`src/rtl/matrix_gen_pkg.sv`:
```
// Shared types and constants for the multi-matrix generation handler.
package matrix_gen_pkg;

  typedef enum logic [1:0] {
    MODE_RANDOM   = 2'd0,
    MODE_ZERO     = 2'd1,
    MODE_IDENTITY = 2'd2,
    MODE_CONST    = 2'd3
  } gen_mode_e;

  typedef enum logic [2:0] {
    ERR_NONE   = 3'd0,
    ERR_COUNT  = 3'd1,
    ERR_DIM    = 3'd2,
    ERR_MODE   = 3'd3,
    ERR_RANGE  = 3'd4,
    ERR_SLOTS  = 3'd5,
    ERR_SQUARE = 3'd6
  } gen_err_e;

  // Controller states, kept as plain constants for legacy compatibility.
  typedef logic [3:0] gen_state_t;
  localparam gen_state_t ST_IDLE      = 4'd0;
  localparam gen_state_t ST_RD_HDR    = 4'd1;
  localparam gen_state_t ST_VALIDATE  = 4'd2;
  localparam gen_state_t ST_SCAN      = 4'd3;
  localparam gen_state_t ST_REQ       = 4'd4;
  localparam gen_state_t ST_STREAM    = 4'd5;
  localparam gen_state_t ST_WAIT_DONE = 4'd6;
  localparam gen_state_t ST_DONE      = 4'd7;
  localparam gen_state_t ST_ERROR     = 4'd8;

  // Galois LFSR polynomial x^32 + x^22 + x^2 + x + 1, right-shifting form.
  localparam logic [31:0] LFSR_TAPS = 32'h8020_0003;
  localparam logic [31:0] LFSR_SEED = 32'hACE1_2024;
  // Slot header occupancy field.
  localparam logic [31:0] OCC_MASK  = 32'h0000_00FF;

  function automatic logic [31:0] lfsr_step(input logic [31:0] s);
    return (s >> 1) ^ (s[0] ? LFSR_TAPS : 32'h0);
  endfunction

  // ASCII "GEN_xx  " with xx the two-digit decimal index.
  function automatic logic [63:0] gen_name(input logic [7:0] idx);
    logic [7:0] tens;
    logic [7:0] ones;
    tens = 8'h30 + (idx / 8'd10);
    ones = 8'h30 + (idx % 8'd10);
    return {8'h47, 8'h45, 8'h4E, 8'h5F, tens, ones, 8'h20, 8'h20};
  endfunction

endpackage

```
`src/rtl/matrix_gen_handler_multi_value.sv`:
```
// gen_value_unit: LFSR state plus per-mode element value, combinational on current LFSR.
module gen_value_unit
  import matrix_gen_pkg::*;
#(
  parameter int unsigned DATA_WIDTH = 32
) (
  input  logic                  clk,
  input  logic                  rst_n,
  input  logic                  seed_load,
  input  logic [31:0]           seed,
  input  logic                  advance,
  input  gen_mode_e             mode,
  input  logic [7:0]            row,
  input  logic [7:0]            col,
  input  logic [31:0]           const_val,
  input  logic [31:0]           min_val,
  input  logic [32:0]           range,
  output logic [DATA_WIDTH-1:0] value
);

  logic [31:0] lfsr_q;
  logic [48:0] prod;
  logic [32:0] scaled;
  logic [33:0] rand_sum;

  // LFSR: reseed on request, otherwise step once per random element.
  always_ff @(posedge clk or negedge rst_n) begin
    if (!rst_n) begin
      lfsr_q <= LFSR_SEED;
    end else if (seed_load) begin
      lfsr_q <= (seed == 32'h0) ? 32'h1 : seed;
    end else if (advance) begin
      lfsr_q <= lfsr_step(lfsr_q);
    end
  end

  // Scale the low 16 LFSR bits into [min, min+range-1]; 33-bit range admits the full span.
  assign prod     = 49'(lfsr_q[15:0]) * 49'(range);
  assign scaled   = 33'(prod >> 16);
  assign rand_sum = {{2{min_val[31]}}, min_val} + {1'b0, scaled};

  // Per-mode element value.
  always_comb begin
    value = '0;
    unique case (mode)
      MODE_RANDOM:   value = DATA_WIDTH'(rand_sum);
      MODE_ZERO:     value = '0;
      MODE_IDENTITY: value = (row == col) ? DATA_WIDTH'(1) : '0;
      MODE_CONST:    value = DATA_WIDTH'(const_val);
      default:       value = '0;
    endcase
  end

endmodule

```
`src/rtl/matrix_gen_handler_multi.sv`:
```
// Multi-matrix generation handler: reads a request, validates it, finds free slots and
// streams COUNT generated matrices to the writer.
// Optional: GEN_SEED_PORT_EN adds a seed input loaded on every accepted start.
module matrix_gen_handler_multi
  import matrix_gen_pkg::*;
#(
  parameter int unsigned DATA_WIDTH = 32,
  parameter int unsigned MAX_DIM    = 32,
  parameter int unsigned MAX_COUNT  = 4,
  parameter int unsigned NUM_SLOTS  = 8,
  parameter int unsigned SLOT_WORDS = 1024,
  parameter int unsigned BUF_AW     = 11,
  parameter int unsigned STOR_AW    = 14
) (
  input  logic                         clk,
  input  logic                         rst_n,
`ifdef GEN_SEED_PORT_EN
  input  logic [31:0]                  seed,
`endif
  input  logic                         start,
  output logic                         busy,
  output logic                         done,
  output logic                         error,
  output logic [2:0]                   error_code,
  input  logic [31:0]                  settings_max_row,
  input  logic [31:0]                  settings_max_col,
  input  logic [31:0]                  settings_data_min,
  input  logic [31:0]                  settings_data_max,
  output logic [BUF_AW-1:0]            buf_rd_addr,
  input  logic [31:0]                  buf_rd_data,
  output logic                         write_request,
  input  logic                         write_ready,
  output logic [$clog2(NUM_SLOTS)-1:0] matrix_id,
  output logic [7:0]                   actual_rows,
  output logic [7:0]                   actual_cols,
  output logic [63:0]                  matrix_name,
  output logic [DATA_WIDTH-1:0]        data_in,
  output logic                         data_valid,
  input  logic                         writer_ready,
  input  logic                         write_done,
  output logic [STOR_AW-1:0]           storage_rd_addr,
  input  logic [31:0]                  storage_rd_data
);

  localparam int unsigned SW    = $clog2(NUM_SLOTS);
  localparam int unsigned CW    = $clog2(MAX_COUNT + 1);
  localparam int unsigned CNT_W = ($clog2(NUM_SLOTS + 1) > 3) ? $clog2(NUM_SLOTS + 1) : 3;

  gen_state_t        state_q, state_d;
  logic [CNT_W-1:0]  cnt_q, cnt_d, free_cnt_q, free_cnt_d;
  logic [31:0]       word_m_q, word_m_d, word_n_q, word_n_d, word_count_q, word_count_d;
  logic [31:0]       word_mode_q, word_mode_d, word_const_q, word_const_d, min_q, min_d;
  logic [32:0]       range_q, range_d, range_c;
  logic [SW-1:0]     free_q [NUM_SLOTS];
  logic [SW-1:0]     free_d [NUM_SLOTS];
  logic [CW-1:0]     idx_q, idx_d, req_idx;
  logic [7:0]        row_q, row_d, col_q, col_d, nrow, ncol;
  logic              busy_d, done_d, error_d, write_request_d, data_valid_d;
  logic [2:0]        error_code_d, val_err;
  logic [BUF_AW-1:0] buf_rd_addr_d;
  logic [STOR_AW-1:0] storage_rd_addr_d;
  logic [SW-1:0]     matrix_id_d;
  logic [7:0]        actual_rows_d, actual_cols_d;
  logic [63:0]       matrix_name_d;
  logic [DATA_WIDTH-1:0] data_in_d, gen_value;
  logic [31:0]       lim_row, lim_col, seed_val;
  logic              do_accept, enter_req, load_elem, last_elem, slot_empty;

`ifdef GEN_SEED_PORT_EN
  assign seed_val = seed;
`else
  assign seed_val = LFSR_SEED;
`endif

  gen_value_unit #(.DATA_WIDTH(DATA_WIDTH)) u_value (
    .clk       (clk),
    .rst_n     (rst_n),
`ifdef GEN_SEED_PORT_EN
    .seed_load (do_accept),
`else
    .seed_load (1'b0),
`endif
    .seed      (seed_val),
    .advance   (load_elem && (word_mode_q[1:0] == MODE_RANDOM)),
    .mode      (gen_mode_e'(word_mode_q[1:0])),
    .row       (nrow),
    .col       (ncol),
    .const_val (word_const_q),
    .min_val   (min_q),
    .range     (range_q),
    .value     (gen_value)
  );

  // Request validation; first failing check wins.
  always_comb begin
    lim_row = (settings_max_row < MAX_DIM) ? settings_max_row : MAX_DIM;
    lim_col = (settings_max_col < MAX_DIM) ? settings_max_col : MAX_DIM;
    range_c = {settings_data_max[31], settings_data_max}
            - {settings_data_min[31], settings_data_min} + 33'd1;
    val_err = ERR_NONE;
    if (word_count_q == 32'd0 || word_count_q > MAX_COUNT)
      val_err = ERR_COUNT;
    else if (word_m_q == 32'd0 || word_n_q == 32'd0 || word_m_q > lim_row || word_n_q > lim_col)
      val_err = ERR_DIM;
    else if (word_mode_q > 32'd3)
      val_err = ERR_MODE;
    else if (word_mode_q == 32'd0 && $signed(settings_data_min) > $signed(settings_data_max))
      val_err = ERR_RANGE;
    else if (word_mode_q == 32'd2 && word_m_q != word_n_q)
      val_err = ERR_SQUARE;
  end

  // Row-major lookahead position of the element about to be loaded into data_in.
  always_comb begin
    nrow = row_q;
    ncol = col_q + 8'd1;
    if (state_q == ST_REQ) begin
      nrow = '0;
      ncol = '0;
    end else if (col_q == 8'(word_n_q - 32'd1)) begin
      nrow = row_q + 8'd1;
      ncol = '0;
    end
  end

  assign last_elem  = (row_q == 8'(word_m_q - 32'd1)) && (col_q == 8'(word_n_q - 32'd1));
  assign slot_empty = (storage_rd_data & OCC_MASK) == 32'h0;

  // Next-state and registered-output logic.
  always_comb begin
    state_d = state_q;  cnt_d = cnt_q;  free_cnt_d = free_cnt_q;  free_d = free_q;
    word_m_d = word_m_q;  word_n_d = word_n_q;  word_count_d = word_count_q;
    word_mode_d = word_mode_q;  word_const_d = word_const_q;
    min_d = min_q;  range_d = range_q;  idx_d = idx_q;  row_d = row_q;  col_d = col_q;
    done_d = 1'b0;  error_d = error;  error_code_d = error_code;
    buf_rd_addr_d = buf_rd_addr;  storage_rd_addr_d = storage_rd_addr;
    write_request_d = write_request;  matrix_id_d = matrix_id;
    actual_rows_d = actual_rows;  actual_cols_d = actual_cols;  matrix_name_d = matrix_name;
    data_in_d = data_in;  data_valid_d = data_valid;
    do_accept = 1'b0;  enter_req = 1'b0;  load_elem = 1'b0;  req_idx = '0;

    case (state_q)
      ST_IDLE:  if (start) do_accept = 1'b1;
      ST_ERROR: if (start) do_accept = 1'b1;
      ST_RD_HDR: begin
        cnt_d = cnt_q + 1'b1;
        buf_rd_addr_d = (cnt_q < CNT_W'(4)) ? BUF_AW'(cnt_q + 1'b1) : '0;
        if (cnt_q == CNT_W'(1)) word_m_d     = buf_rd_data;
        if (cnt_q == CNT_W'(2)) word_n_d     = buf_rd_data;
        if (cnt_q == CNT_W'(3)) word_count_d = buf_rd_data;
        if (cnt_q == CNT_W'(4)) word_mode_d  = buf_rd_data;
        if (cnt_q == CNT_W'(5)) begin
          word_const_d = buf_rd_data;
          state_d      = ST_VALIDATE;
        end
      end
      ST_VALIDATE: begin
        min_d   = settings_data_min;
        range_d = range_c;
        if (val_err != ERR_NONE) begin
          state_d = ST_ERROR;  error_d = 1'b1;  error_code_d = val_err;
        end else begin
          state_d = ST_SCAN;  cnt_d = '0;  free_cnt_d = '0;  storage_rd_addr_d = '0;
        end
      end
      ST_SCAN: begin
        cnt_d = cnt_q + 1'b1;
        if (cnt_q != '0 && slot_empty) begin
          free_d[free_cnt_q[SW-1:0]] = SW'(cnt_q - 1'b1);
          free_cnt_d = free_cnt_q + 1'b1;
        end
        if (cnt_q == CNT_W'(NUM_SLOTS)) begin
          storage_rd_addr_d = '0;
          if (32'(free_cnt_d) < word_count_q) begin
            state_d = ST_ERROR;  error_d = 1'b1;  error_code_d = ERR_SLOTS;
          end else begin
            enter_req = 1'b1;  idx_d = '0;
          end
        end else begin
          storage_rd_addr_d = STOR_AW'(32'(cnt_q + 1'b1) * SLOT_WORDS);
        end
      end
      ST_REQ: if (!write_ready) begin
        write_request_d = 1'b0;  data_valid_d = 1'b1;  load_elem = 1'b1;  state_d = ST_STREAM;
      end
      ST_STREAM: if (writer_ready) begin
        if (last_elem) begin
          data_valid_d = 1'b0;  state_d = ST_WAIT_DONE;
        end else begin
          load_elem = 1'b1;
        end
      end
      ST_WAIT_DONE: if (write_done) begin
        idx_d = idx_q + 1'b1;
        if (32'(idx_d) == word_count_q) begin
          state_d = ST_DONE;  done_d = 1'b1;
        end else begin
          enter_req = 1'b1;  req_idx = idx_d;
        end
      end
      ST_DONE: state_d = ST_IDLE;
      default: state_d = ST_IDLE;
    endcase

    if (do_accept) begin
      state_d = ST_RD_HDR;  cnt_d = '0;  buf_rd_addr_d = '0;  error_d = 1'b0;  error_code_d = ERR_NONE;
    end
    if (enter_req) begin
      state_d = ST_REQ;  write_request_d = 1'b1;  matrix_id_d = free_d[SW'(req_idx)];
      actual_rows_d = word_m_q[7:0];  actual_cols_d = word_n_q[7:0];
      matrix_name_d = gen_name(8'(req_idx));  row_d = '0;  col_d = '0;
    end
    if (load_elem) begin
      data_in_d = gen_value;  row_d = nrow;  col_d = ncol;
    end
    busy_d = !(state_d == ST_IDLE || state_d == ST_DONE || state_d == ST_ERROR);
  end

  // State, datapath and output registers.
  always_ff @(posedge clk or negedge rst_n) begin
    if (!rst_n) begin
      state_q <= ST_IDLE;  cnt_q <= '0;  free_cnt_q <= '0;  free_q <= '{default: '0};
      word_m_q <= '0;  word_n_q <= '0;  word_count_q <= '0;  word_mode_q <= '0;  word_const_q <= '0;
      min_q <= '0;  range_q <= '0;  idx_q <= '0;  row_q <= '0;  col_q <= '0;
      busy <= 1'b0;  done <= 1'b0;  error <= 1'b0;  error_code <= '0;
      buf_rd_addr <= '0;  storage_rd_addr <= '0;  write_request <= 1'b0;  matrix_id <= '0;
      actual_rows <= '0;  actual_cols <= '0;  matrix_name <= '0;  data_in <= '0;  data_valid <= 1'b0;
    end else begin
      state_q <= state_d;  cnt_q <= cnt_d;  free_cnt_q <= free_cnt_d;  free_q <= free_d;
      word_m_q <= word_m_d;  word_n_q <= word_n_d;  word_count_q <= word_count_d;
      word_mode_q <= word_mode_d;  word_const_q <= word_const_d;
      min_q <= min_d;  range_q <= range_d;  idx_q <= idx_d;  row_q <= row_d;  col_q <= col_d;
      busy <= busy_d;  done <= done_d;  error <= error_d;  error_code <= error_code_d;
      buf_rd_addr <= buf_rd_addr_d;  storage_rd_addr <= storage_rd_addr_d;
      write_request <= write_request_d;  matrix_id <= matrix_id_d;
      actual_rows <= actual_rows_d;  actual_cols <= actual_cols_d;  matrix_name <= matrix_name_d;
      data_in <= data_in_d;  data_valid <= data_valid_d;
    end
  end

endmodule

```
`config.mk`:
```
export PLATFORM = ihp-sg13g2
export DESIGN_NAME = matrix_gen_handler_multi
export DESIGN_NICKNAME = d
export VERILOG_FILES = /design/src/rtl/matrix_gen_pkg.sv /design/src/rtl/matrix_gen_handler_multi_value.sv /design/src/rtl/matrix_gen_handler_multi.sv
export SDC_FILE = /design/constraint.sdc
export NUM_CORES = 2
export LEC_CHECK = 0
export ABC_AREA = 1
export BUFFER_PORTS_ARGS = -buffer_cell sg13g2_buf_2
export CAP_MARGIN = 10
export CELL_PAD_IN_SITES_DETAIL_PLACEMENT = 1
export CELL_PAD_IN_SITES_GLOBAL_PLACEMENT = 1
export CORE_AREA = 25 25 415 418
export CTS_CLUSTER_DIAMETER = 80
export DETAILED_ROUTE_END_ITERATION = 6
export DIE_AREA = 0 0 440 443
export PLACE_DENSITY_LB_ADDON = 0.2
export SYNTH_ARGS = -nofsm -noshare
export SYNTH_HDL_FRONTEND = slang
export SYNTH_SLANG_ARGS = --single-unit
```
`constraint.sdc`:
```
create_clock -name clk -period 6.9 [get_ports clk]
set_clock_uncertainty 0.15 [all_clocks]
set_input_delay 0.345 -clock clk [delete_from_list [all_inputs] [get_ports clk]]
set_output_delay 0.345 -clock clk [all_outputs]
set_load 0.01 [all_outputs]
```
`ihp-sg13g2_excerpts/config.mk`:
```
# Some lines of ihp-sg13g2/config.mk
# A value set with ?= is a default, which the design's own settings replace.
export DONT_USE_CELLS += \
sg13g2_lgcp_1 \
sg13g2_sighold \
sg13g2_slgcp_1 \
sg13g2_dfrbp_2
export IO_PLACER_V ?= Metal2
export IO_PLACER_H ?= Metal3
export MIN_ROUTING_LAYER    ?= Metal2
export MAX_ROUTING_LAYER    ?= Metal5
```
`ihp-sg13g2_excerpts/tech.lef`:
```
# Some lines of ihp-sg13g2/lef/sg13g2_tech.lef
LAYER Metal1
  TYPE ROUTING ;
  DIRECTION HORIZONTAL ;
  PITCH 0.42 ;
  WIDTH 0.16 ;
END Metal1
LAYER Metal2
  TYPE ROUTING ;
  DIRECTION VERTICAL ;
  PITCH 0.48 ;
  WIDTH 0.20 ;
END Metal2
LAYER Metal3
  TYPE ROUTING ;
  DIRECTION HORIZONTAL ;
  PITCH 0.42 ;
  WIDTH 0.20 ;
END Metal3
LAYER Metal4
  TYPE ROUTING ;
  DIRECTION VERTICAL ;
  PITCH 0.48 ;
  WIDTH 0.20 ;
END Metal4
LAYER Metal5
  TYPE ROUTING ;
  DIRECTION HORIZONTAL ;
  PITCH 0.42 ;
  WIDTH 0.20 ;
END Metal5
# Some lines of ihp-sg13g2/lef/sg13g2_stdcell.lef
SITE CoreSite
  CLASS CORE ;
  SIZE 0.48 BY 3.78 ;
END CoreSite
```
`ihp-sg13g2_excerpts/setRC.tcl`:
```
# Some lines of ihp-sg13g2/setRC.tcl
# Resistance in kohm and capacitance in pF, per um of wire. Final timing uses extracted values instead.
set_layer_rc -layer Metal2 -resistance 2.53519E-03 -capacitance 1.69121E-04
set_layer_rc -layer Metal3 -resistance 1.54329E-03 -capacitance 1.82832E-04
set_layer_rc -layer Metal4 -resistance 6.31424E-04 -capacitance 1.66454E-04
set_layer_rc -layer Metal5 -resistance 6.84051E-04 -capacitance 8.57431E-05
set_wire_rc -signal -resistance 2.07259E-03 -capacitance 1.73072E-04
set_wire_rc -clock -resistance 2.48603E-03 -capacitance 1.44812E-04
```
`ihp-sg13g2_excerpts/cells.lib`:
```
/* An excerpt, not the whole library; the values are those that the flow read. It holds, for a
   selection of cell families, the type with the most total area after synthesis. It also covers
   part of the worst setup path after layout. Delay tables are given for some arcs of that path, cut
   to the rows and columns near its slews and loads. The other tables are samples, cut to their
   first index points. Everything else is left out. */
/* ihp-sg13g2/lib/sg13g2_stdcell_typ_1p20V_25C.lib */
library (sg13g2_stdcell_typ_1p20V_25C) {
  delay_model : table_lookup;
  capacitive_load_unit (1,pf);
  leakage_power_unit : "1pW";
  time_unit : "1ns";
  voltage_unit : "1V";
  input_threshold_pct_fall : 50;
  input_threshold_pct_rise : 50;
  nom_temperature : 25;
  nom_voltage : 1.2;
  output_threshold_pct_fall : 50;
  output_threshold_pct_rise : 50;
  slew_lower_threshold_pct_fall : 20;
  slew_lower_threshold_pct_rise : 20;
  slew_upper_threshold_pct_fall : 80;
  slew_upper_threshold_pct_rise : 80;
  operating_conditions (sg13g2_stdcell_typ_1p20V_25C) {
    process : 1;
    temperature : 25;
    voltage : 1.2;
  }
  lu_table_template (TIMING_DELAY_7x7ds1) {
    variable_1 : input_net_transition;
    variable_2 : total_output_net_capacitance;
  }
  power_lut_template (passive_POWER_7x1ds1) {
    variable_1 : input_transition_time;
  }
  cell (sg13g2_a21oi_2) {
    area : 14.5152;
    pin (Y) {
      direction : "output";
      function : "!((A1*A2)+B1)";
      timing () {
        related_pin : "A1";
        timing_sense : negative_unate;
        timing_type : combinational;
        cell_rise (TIMING_DELAY_7x7ds1) {
          index_1 ("0.0186, 0.0966, 0.174");
          index_2 ("0.001, 0.0468");
          values ( \
            "0.0426892, 0.17852", \
            "0.0672979, 0.210893", \
            "0.0802396, 0.238021" \
          );
        }
      }
    }
    pin (A1) {
      direction : "input";
      capacitance : 0.00581304;
    }
    pin (A2) {
      direction : "input";
      capacitance : 0.00608028;
    }
    pin (B1) {
      direction : "input";
      capacitance : 0.00564011;
    }
  }
  cell (sg13g2_buf_1) {
    area : 7.2576;
    pin (X) {
      direction : "output";
      function : "A";
      timing () {
        related_pin : "A";
        timing_sense : positive_unate;
        timing_type : combinational;
        cell_rise (TIMING_DELAY_7x7ds1) {
          index_1 ("0.0186, 0.0966, 0.174, 0.3294");
          index_2 ("0.039, 0.0648");
          values ( \
            "0.158891, 0.230819", \
            "0.192875, 0.26469", \
            "0.214343, 0.286279", \
            "0.246186, 0.317797" \
          );
        }
      }
    }
    pin (A) {
      direction : "input";
      capacitance : 0.00226339;
    }
  }
  cell (sg13g2_dfrbpq_1) {
    area : 48.9888;
    cell_leakage_power : 510.516;
    pin (Q) {
      direction : "output";
      function : "IQ";
    }
    pin (CLK) {
      direction : "input";
      capacitance : 0.00276968;
      internal_power () {
        rise_power (passive_POWER_7x1ds1) {
          index_1 ("0.0186, 0.0966");
          values ( \
            "0.0110468, 0.0106605" \
          );
        }
      }
    }
    pin (D) {
      direction : "input";
      capacitance : 0.00141962;
    }
    pin (RESET_B) {
      direction : "input";
      capacitance : 0.00508666;
    }
    ff (IQ,IQN) {
      clear : "RESET_B'";
      clocked_on : "CLK";
      next_state : "D";
    }
  }
  cell (sg13g2_inv_1) {
    area : 5.4432;
    cell_leakage_power : 63.0032;
    pin (Y) {
      direction : "output";
      function : "!(A)";
    }
    pin (A) {
      direction : "input";
      capacitance : 0.00286745;
    }
  }
  cell (sg13g2_nand2_1) {
    area : 7.2576;
    cell_leakage_power : 81.2456;
    pin (Y) {
      direction : "output";
      function : "!(A*B)";
      timing () {
        related_pin : "B";
        timing_sense : negative_unate;
        timing_type : combinational;
        cell_fall (TIMING_DELAY_7x7ds1) {
          index_1 ("0.0966, 0.174, 0.3294, 0.6408");
          index_2 ("0.001, 0.0234");
          values ( \
            "0.0596944, 0.16506", \
            "0.0739712, 0.196359", \
            "0.0923331, 0.247586", \
            "0.116725, 0.327295" \
          );
        }
      }
    }
    pin (A) {
      direction : "input";
      capacitance : 0.00288593;
    }
    pin (B) {
      direction : "input";
      capacitance : 0.00297812;
    }
  }
  cell (sg13g2_nor2_1) {
    area : 7.2576;
    cell_leakage_power : 82.9235;
    pin (Y) {
      direction : "output";
      function : "!(A+B)";
    }
    pin (A) {
      direction : "input";
      capacitance : 0.00304068;
    }
    pin (B) {
      direction : "input";
      capacitance : 0.00291906;
    }
  }
  cell (sg13g2_xnor2_1) {
    area : 14.5152;
    cell_leakage_power : 194.767;
    pin (Y) {
      direction : "output";
      function : "!(A^B)";
      timing () {
        related_pin : "A";
        timing_sense : non_unate;
        timing_type : combinational;
        cell_rise (TIMING_DELAY_7x7ds1) {
          index_1 ("0.0186, 0.0966, 0.174");
          index_2 ("0.001, 0.0234");
          values ( \
            "0.0543961, 0.186415", \
            "0.0819378, 0.218583", \
            "0.0990472, 0.246367" \
          );
        }
      }
    }
    pin (A) {
      direction : "input";
      capacitance : 0.00562179;
    }
    pin (B) {
      direction : "input";
      capacitance : 0.00508831;
    }
  }
}
```
## After elaboration in Yosys (flattened, before gate mapping)

Index checks and enable logic that the tools add are counted.

| word-level totals | value |
|---|---|
| bits in registers | 415 |
| bits in latches | 0 |
| memory bits (writable) | 0 |
| memory bits (read-only) | 0 |
| input bits | 198 |
| output and inout bits | 148 |
| logic and storage cells | 235 |
| memories kept | 0 |

| operators by class | value |
|---|---|
| add/sub/neg operators | 15 |
| $mul | 1 |
| div/mod/pow operators | 2 |
| magnitude comparators | 12 |
| equality and inequality tests | 36 |
| shifts and indexed selects | 0 |
| muxes and demuxes | 87 |
| bitwise logic cells | 3 |
| reductions and logical operators | 44 |

Operators with widths:

| cell | count |
|---|---|
| zero test 32 bit | 5 |
| case mux 32 bit (4 select lines) | 1 |
| > comparator 32 bit | 3 |
| two-way mux 32 bit | 3 |
| less-than comparator 32 x 6 -> 1 bit (second input constant) | 2 |
| two-way mux 4 bit | 15 |
| two-way mux 8 bit | 7 |
| two-way mux 3 bit | 18 |
| multiplier 16 x 33 -> 48 bit | 1 |
| two-way mux 24 bit | 2 |
| adder 33 x 1 -> 33 bit (second input constant) | 1 |
| subtractor 32 x 32 -> 33 bit | 1 |
| adder 32 bit | 1 |
| equality test 3 x 32 -> 1 bit | 1 |
| equality test 32 x 2 -> 1 bit (second input constant) | 1 |
| > comparator 32 x 2 -> 1 bit (second input constant) | 1 |
| > comparator 32 x 3 -> 1 bit (second input constant) | 1 |
| less-than comparator 4 x 32 -> 1 bit | 1 |
| != test 32 bit | 1 |
| XOR 31 x 32 -> 32 bit | 1 |
| two-way mux 14 bit | 2 |
| case mux 14 bit (2 select lines) | 1 |
| case mux 4 bit (7 select lines) | 1 |
| bitwise mux 24 bit | 1 |
| other kinds (42) | 128 |

## Depth between registers and ports, before layout

| depth | value |
|---|---|
| word-level depth | 16 |
| gate-level depth with buffers | 69 |
| gate-level depth less buffers | 67 |

## Modules after synthesis

From an unflattened synthesis, not the netlist that was laid out.

| second synthesis, totals | value |
|---|---|
| cell total of the unflattened synthesis | 6220 |
| area, all modules | 73251.0 sq um |

By module, submodules not included:

| module | instances | cells each | area each (sq um) | seq. area each (sq um) |
|---|---|---|---|---|
| gen_value_unit | 1 | 4051 | 39998.9 | 1567.6 |
| matrix_gen_handler_multi | 1 | 2169 | 33252.1 | 17146.1 |

## Worst setup path after synthesis

Ideal clock, no wire load.

| path | value |
|---|---|
| kind | flip-flop to flip-flop |
| start point | reg range_q[2] |
| end point | reg data_in[31] |
| setup time | 0.121 ns |
| arrival time | 4.560 ns |
| data required time | 6.629 ns |
| slack | 2.069 ns |
| cell stages (with the launch flop) | 51 |
| buffers on the path | 4 |
| period minus slack after synthesis | 4.831 ns |
| path through | dfrbpq_1 > buf_16 > buf_16 > nand2_2 > xnor2_1 > xnor2_1 > xnor2_1 > xnor2_1 > xnor2_1 > xor2_1 > xnor2_1 > xor2_1 > xnor2_1 > xnor2_1 > xor2_1 > xnor2_1 > nand2b_2 > nand2_2 > [15 not listed] > nand3_1 > nand2_2 > nand3_1 > nand2_2 > nand3_1 > nand2_2 > nand3_1 > nand2_2 > nand3_1 > nand2_2 > nand2_2 > nand2_2 > nand2_2 > nand2_2 > nand2_2 > nand3_1 > nand3_1 > a21oi_2 |

| on the way | value |
|---|---|
| cells in the longest elaborated chain, start to end | 3 |

Ends and longest elaborated chain:

| element | line | RTL |
|---|---|---|
| from (decl) | matrix_gen_handler_multi.sv:53 | `logic [32:0] range_q, range_d, range_c;` |
| from (signal assigned) | matrix_gen_handler_multi.sv:232 | `min_q <= min_d; range_q <= range_d; idx_q <= idx_d; row_q <= row_d; col_q <= col_d;` |
| multiplier 16 x 33 -> 48 bit | matrix_gen_handler_multi_value.sv:38 | `assign prod = 49'(lfsr_q[15:0]) * 49'(range);` |
| adder 32 bit | matrix_gen_handler_multi_value.sv:40 | `assign rand_sum = {{2{min_val[31]}}, min_val} + {1'b0, scaled};` |
| case mux 32 bit (4 select lines) | matrix_gen_handler_multi_value.sv:45 | `unique case (mode)` |
| to (signal assigned) | matrix_gen_handler_multi.sv:237 | `data_in <= data_in_d; data_valid <= data_valid_d;` |
| to (decl) | matrix_gen_handler_multi.sv:37 | `output logic [DATA_WIDTH-1:0] data_in,` |

Every way passes these cells.
A chain may end at the register's enable or synchronous reset.

## Worst setup path in the final report

| path | value |
|---|---|
| start point | reg range_q[4] |
| end point | reg data_in[31] |

The elaborated chain is that of the path after synthesis.

## Use of the excerpt's cells after synthesis

Instances and area:

| cell | count | total area (sq um) |
|---|---|---|
| dfrbpq_1 | 382 | 18713.7 |
| nand2_1 | 1184 | 8593.0 |
| xnor2_1 | 494 | 7170.5 |
| nor2_1 | 581 | 4216.7 |
| inv_1 | 765 | 4164.0 |
| buf_1 | 288 | 2090.2 |
| a21oi_2 | 7 | 101.6 |
| other types (30) | 2414 | 26068.8 |
| all cells | 6115 | 71118.5 |

## Slew, load and delay along the final worst setup path

Extracted parasitics: loads include the wires, and delays are computed at the effective capacitance, not at the whole load.

| launch | value |
|---|---|
| kind | flip-flop to flip-flop |
| clock arrival at the launching flip-flop | 0.2951 ns |

Arcs:

| cell | pins | transitions | input wire delay (ns) | slew at the input (ns) | output load (pF) | arc delay (ns) |
|---|---|---|---|---|---|---|
| dfrbpq_1 | CLK to Q | rise to rise | 0.0000 | 0.0262 | 0.0134 | 0.1959 |
| buf_1 | A to X | rise to rise | 0.0002 | 0.0629 | 0.0524 | 0.2149 |
| buf_1 | A to X | rise to rise | 0.0009 | 0.2177 | 0.0455 | 0.2406 |
| nand2_1 | B to Y | rise to fall | 0.0006 | 0.1909 | 0.0070 | 0.1096 |
| xnor2_1 | A to Y | fall to rise | 0.0001 | 0.0691 | 0.0116 | 0.1361 |
| xnor2_1 | B to Y | rise to rise | 0.0002 | 0.1257 | 0.0089 | 0.1342 |
| xnor2_1 | B to Y | rise to rise | 0.0000 | 0.1171 | 0.0172 | 0.1854 |
| nand2b_1 | A_N to Y | rise to rise | 0.0001 | 0.1745 | 0.0041 | 0.1157 |
| nand3_1 | A to Y | rise to fall | 0.0000 | 0.0342 | 0.0141 | 0.1300 |
| nand2_1 | A to Y | fall to rise | 0.0001 | 0.1428 | 0.0131 | 0.1038 |
| xnor2_1 | B to Y | rise to rise | 0.0003 | 0.0840 | 0.0111 | 0.1336 |
| xnor2_1 | A to Y | rise to rise | 0.0001 | 0.1255 | 0.0131 | 0.1639 |
| [33 not listed] | - | - | - | - | - | - |
| nand3_1 | A to Y | rise to fall | 0.0004 | 0.0629 | 0.0184 | 0.1688 |
| nand2_2 | A to Y | fall to rise | 0.0004 | 0.1760 | 0.0045 | 0.0568 |
| nand3_1 | A to Y | rise to fall | 0.0000 | 0.0468 | 0.0126 | 0.1254 |
| nand2_2 | A to Y | fall to rise | 0.0002 | 0.1251 | 0.0168 | 0.0764 |
| nand2_2 | A to Y | rise to fall | 0.0002 | 0.0606 | 0.0109 | 0.0630 |
| nand2_2 | A to Y | fall to rise | 0.0001 | 0.0495 | 0.0105 | 0.0434 |
| nand2_2 | A to Y | rise to fall | 0.0001 | 0.0429 | 0.0101 | 0.0554 |
| nand2_2 | A to Y | fall to rise | 0.0001 | 0.0461 | 0.0109 | 0.0431 |
| nand2_2 | A to Y | rise to fall | 0.0001 | 0.0388 | 0.0117 | 0.0579 |
| nand3_1 | A to Y | fall to rise | 0.0001 | 0.0513 | 0.0040 | 0.0451 |
| nand3_1 | B to Y | rise to fall | 0.0000 | 0.0598 | 0.0074 | 0.1073 |
| a21oi_2 | A1 to Y | fall to rise | 0.0001 | 0.0981 | 0.0020 | 0.0706 |

| end of the path | value |
|---|---|
| arrival time | 6.0303 ns |
| data required time | 6.9377 ns |
| slack | 0.9074 ns |

==> results.json <==
{
  "status": "finished, final reports clean",
  "postSynthRegisterBits": 382,
  "critPathMostFrequentCell": "nand2_2",
  "postSynthAreaPerCell_um2": 11.6,
  "start_util_pct": 46.9,
  "clock-sinks": 382,
  "layout-drive-gt1-share_pct": 6.34,
  "nFillCells": 11500,
  "yosys_warnings": 1,
  "cts_root_buf": "buf_16",
  "rsz0062_at_grt": "false",
  "slew_headroom_pct": 65.3,
  "grt_max_degree": 9,
  "yosysUniqueCellTypes": 37,
  "finalHoldViolCount": 0,
  "ioPinCount": 346,
  "port_buffers": 265,
  "max_clock_freq_mhz": 167,
  "period_share_pct": 86.8,
  "drt_iter0_drc": 1825,
  "yosysSeqAreaShare_pct": 26.3,
  "grt_first_pass_wirelength_um": 270000,
  "drv_cap": 0,
  "grt_pass1_vias": 39300,
  "drv_fanout": 0,
  "antennaDiodeCount": 0,
  "chipWidth_um": 440,
  "synthToLayoutAreaGrowth_pct": 6.93,
  "hpwlAfterDp_um": 151000,
  "viasPerCell": 5.91,
  "required_ps": 6940,
  "crit_slowest_cell": "buf_1",
  "synthFlopType": "dfrbpq_1",
  "rows": 103,
  "setup_tns_ps": 0,
  "ctsLongestPathBuffers": 3,
  "die_area_um2": 195000,
  "report.final.slew_viol_count": 0,
  "finalCriticalPeriod_ps": 5990,
  "post-cts-setup-buffers": 0,
  "cts_tree": "built",
  "mostFrequentLayoutCell": "nand2_1",
  "wirelength_um": 178000,
  "cts-htree-levels": 3,
  "postSynthCellCount": 6115,
  "worst_path_largest_cell_delay_ps": 240,
  "gp_congestion": 0.570,
  "cts_made_buffers": 61,
  "grt.total_usage_pct": 11.4,
  "fin_nets": 6633,
  "cp.arrival_ps": 6030,
  "vias": 38100,
  "drc_errors": 0,
  "grt-ovfl-total": 0,
  "antenna_found_initial": 0,
  "die_h_um": 443,
  "finalSetupViolations": 0,
  "ant_nets": 0,
  "insertion_delay_ps": 310,
  "end_kind": "register",
  "critPathLaunchType": "register",
  "core_um2": 152000,
  "critical_path_class": "register to register",
  "min_path_type": "input port to register",
  "tightest_slew_ps": 869,
  "layout_common_cells": "nand2_1, inv_1, nor2_1",
  "first_pass_iters": 5,
  "wl_per_cell_um": 27.6,
  "synth_area_um2": 71100,
  "n_tap_cell": 0,
  "path_clk_slew_ps": 30,
  "critPathMaxFanout": 8
}
==> synthesized netlist by cell type, drive strengths merged (4+ instances only) <==
cell type  count  area, µm²
nand2b       151       1380
dfrbpq       382      18700
a22oi        109       1180
a221oi         4       58.1
o21ai        418       3790
xnor2        494       7170
and2         100        907
or2           19        172
a21oi        402       3690
inv          776       4250
nand4         22        240
mux2          16        290
nor3          28        254
buf          359       3250
nor2         585       4260
a21o         121       1540
nand3b        19        241
nor4          54        588
nand3        199       1810
nor2b        157       1430
nand2       1229       9080
and3           6       76.2
xor2         460       6680
==> layer usage <==
layer	global-route usage (%)	vias up	wire length, µm	share of wire, %
Metal4	0.204	6	4850	2.7
Metal1	-	20000	-	-
Metal5	0.00689	-	44	0.025
Metal3	17.7	641	75200	42
Metal2	29.0	17500	97700	55
==> worst max-delay path: cells and delay by family, from the launching register on <==
family	cells	cell delay [ps]
AND/OR/NAND/NOR	42	3550
flip-flops	1	200
AO/OA/AOI/OAI	3	230
buffers and inverters	3	500
XOR/XNOR	8	1260
==> final cells by class <==
class                      count  area [µm²]  share of cell area [%]
clock buffer                  70        3130                    4.12
clock inverter                 6        39.9                  0.0525
sequential                   382       18700                    24.6
inverter                     776        4250                    5.59
tie                           56         406                   0.534
timing repair buffer         562        4620                    6.08
multi-input combinational   4596       44900                    59.0
==> final timing paths <==
| path | startpoint | to | slack, ps | depth (start not counted) |
|---|---|---|---|---|
| max in group asynchronous | rst_n | word_const_q[29] | 4510 | 9 |
| setup / recovery | range_q[4] | data_in[31] | 910 | 56 |
| hold / removal | settings_data_min[11] | min_q[11] | 100 | 3 |
| min in group asynchronous | rst_n | actual_rows[3] | 470 | 2 |
| hold reg to reg | u_value.lfsr_q[26] | u_value.lfsr_q[25] | 110 | 1 |
| setup reg to reg | range_q[4] | data_in[31] | 910 | 56 |
==> cell families after synthesis <==
family          after synthesis  share of synthesized area [%]
flops                       382                           26.3
mux                          16                          0.408
buf+inv                    1136                           10.6
simple gates               2572                           28.8
xor+xnor                    954                           19.5
other cells                   1                         0.0102
compound gates             1054                           14.4
==> per-stage QoR <==
stage / hold WS (ps) / area, µm² / utilization [%] / instances / worst slack [ps]
floorplan: 96.9 / 71500 / - / 6170 / 2070
global route: 7.02 / 76100 / 50.2 / 6448 / 135
CTS: 4.48 / 76000 / 50.1 / 6444 / 894
detailed placement: 107 / 72800 / 48.0 / 6365 / 843
finish: 99.0 / 76100 / 50.2 / 6448 / 907
global placement: 103 / 72800 / 48.0 / 6365 / 1000
==> registers in the layout, summed over array words and instances, names as in the netlist, 8 cells and up <==
| register | cells |
|---|---|
| range_q | 33 |
| data_in | 32 |
| min_q | 32 |
| u_value.lfsr_q | 32 |
| word_const_q | 32 |
| word_count_q | 32 |
| word_m_q | 32 |
| word_mode_q | 32 |
| word_n_q | 32 |
| free_q | 24 |
| actual_cols | 8 |
| actual_rows | 8 |
| col_q | 8 |
| row_q | 8 |
==> what timing repair did <==
item,CTS,global route
resized for setup,0,0
hold buffers,3,4
hold endpoints to repair,4,4
Power is not shown: default switching activity piles up to over one toggle a cycle in this logic, so the estimate is an artifact.
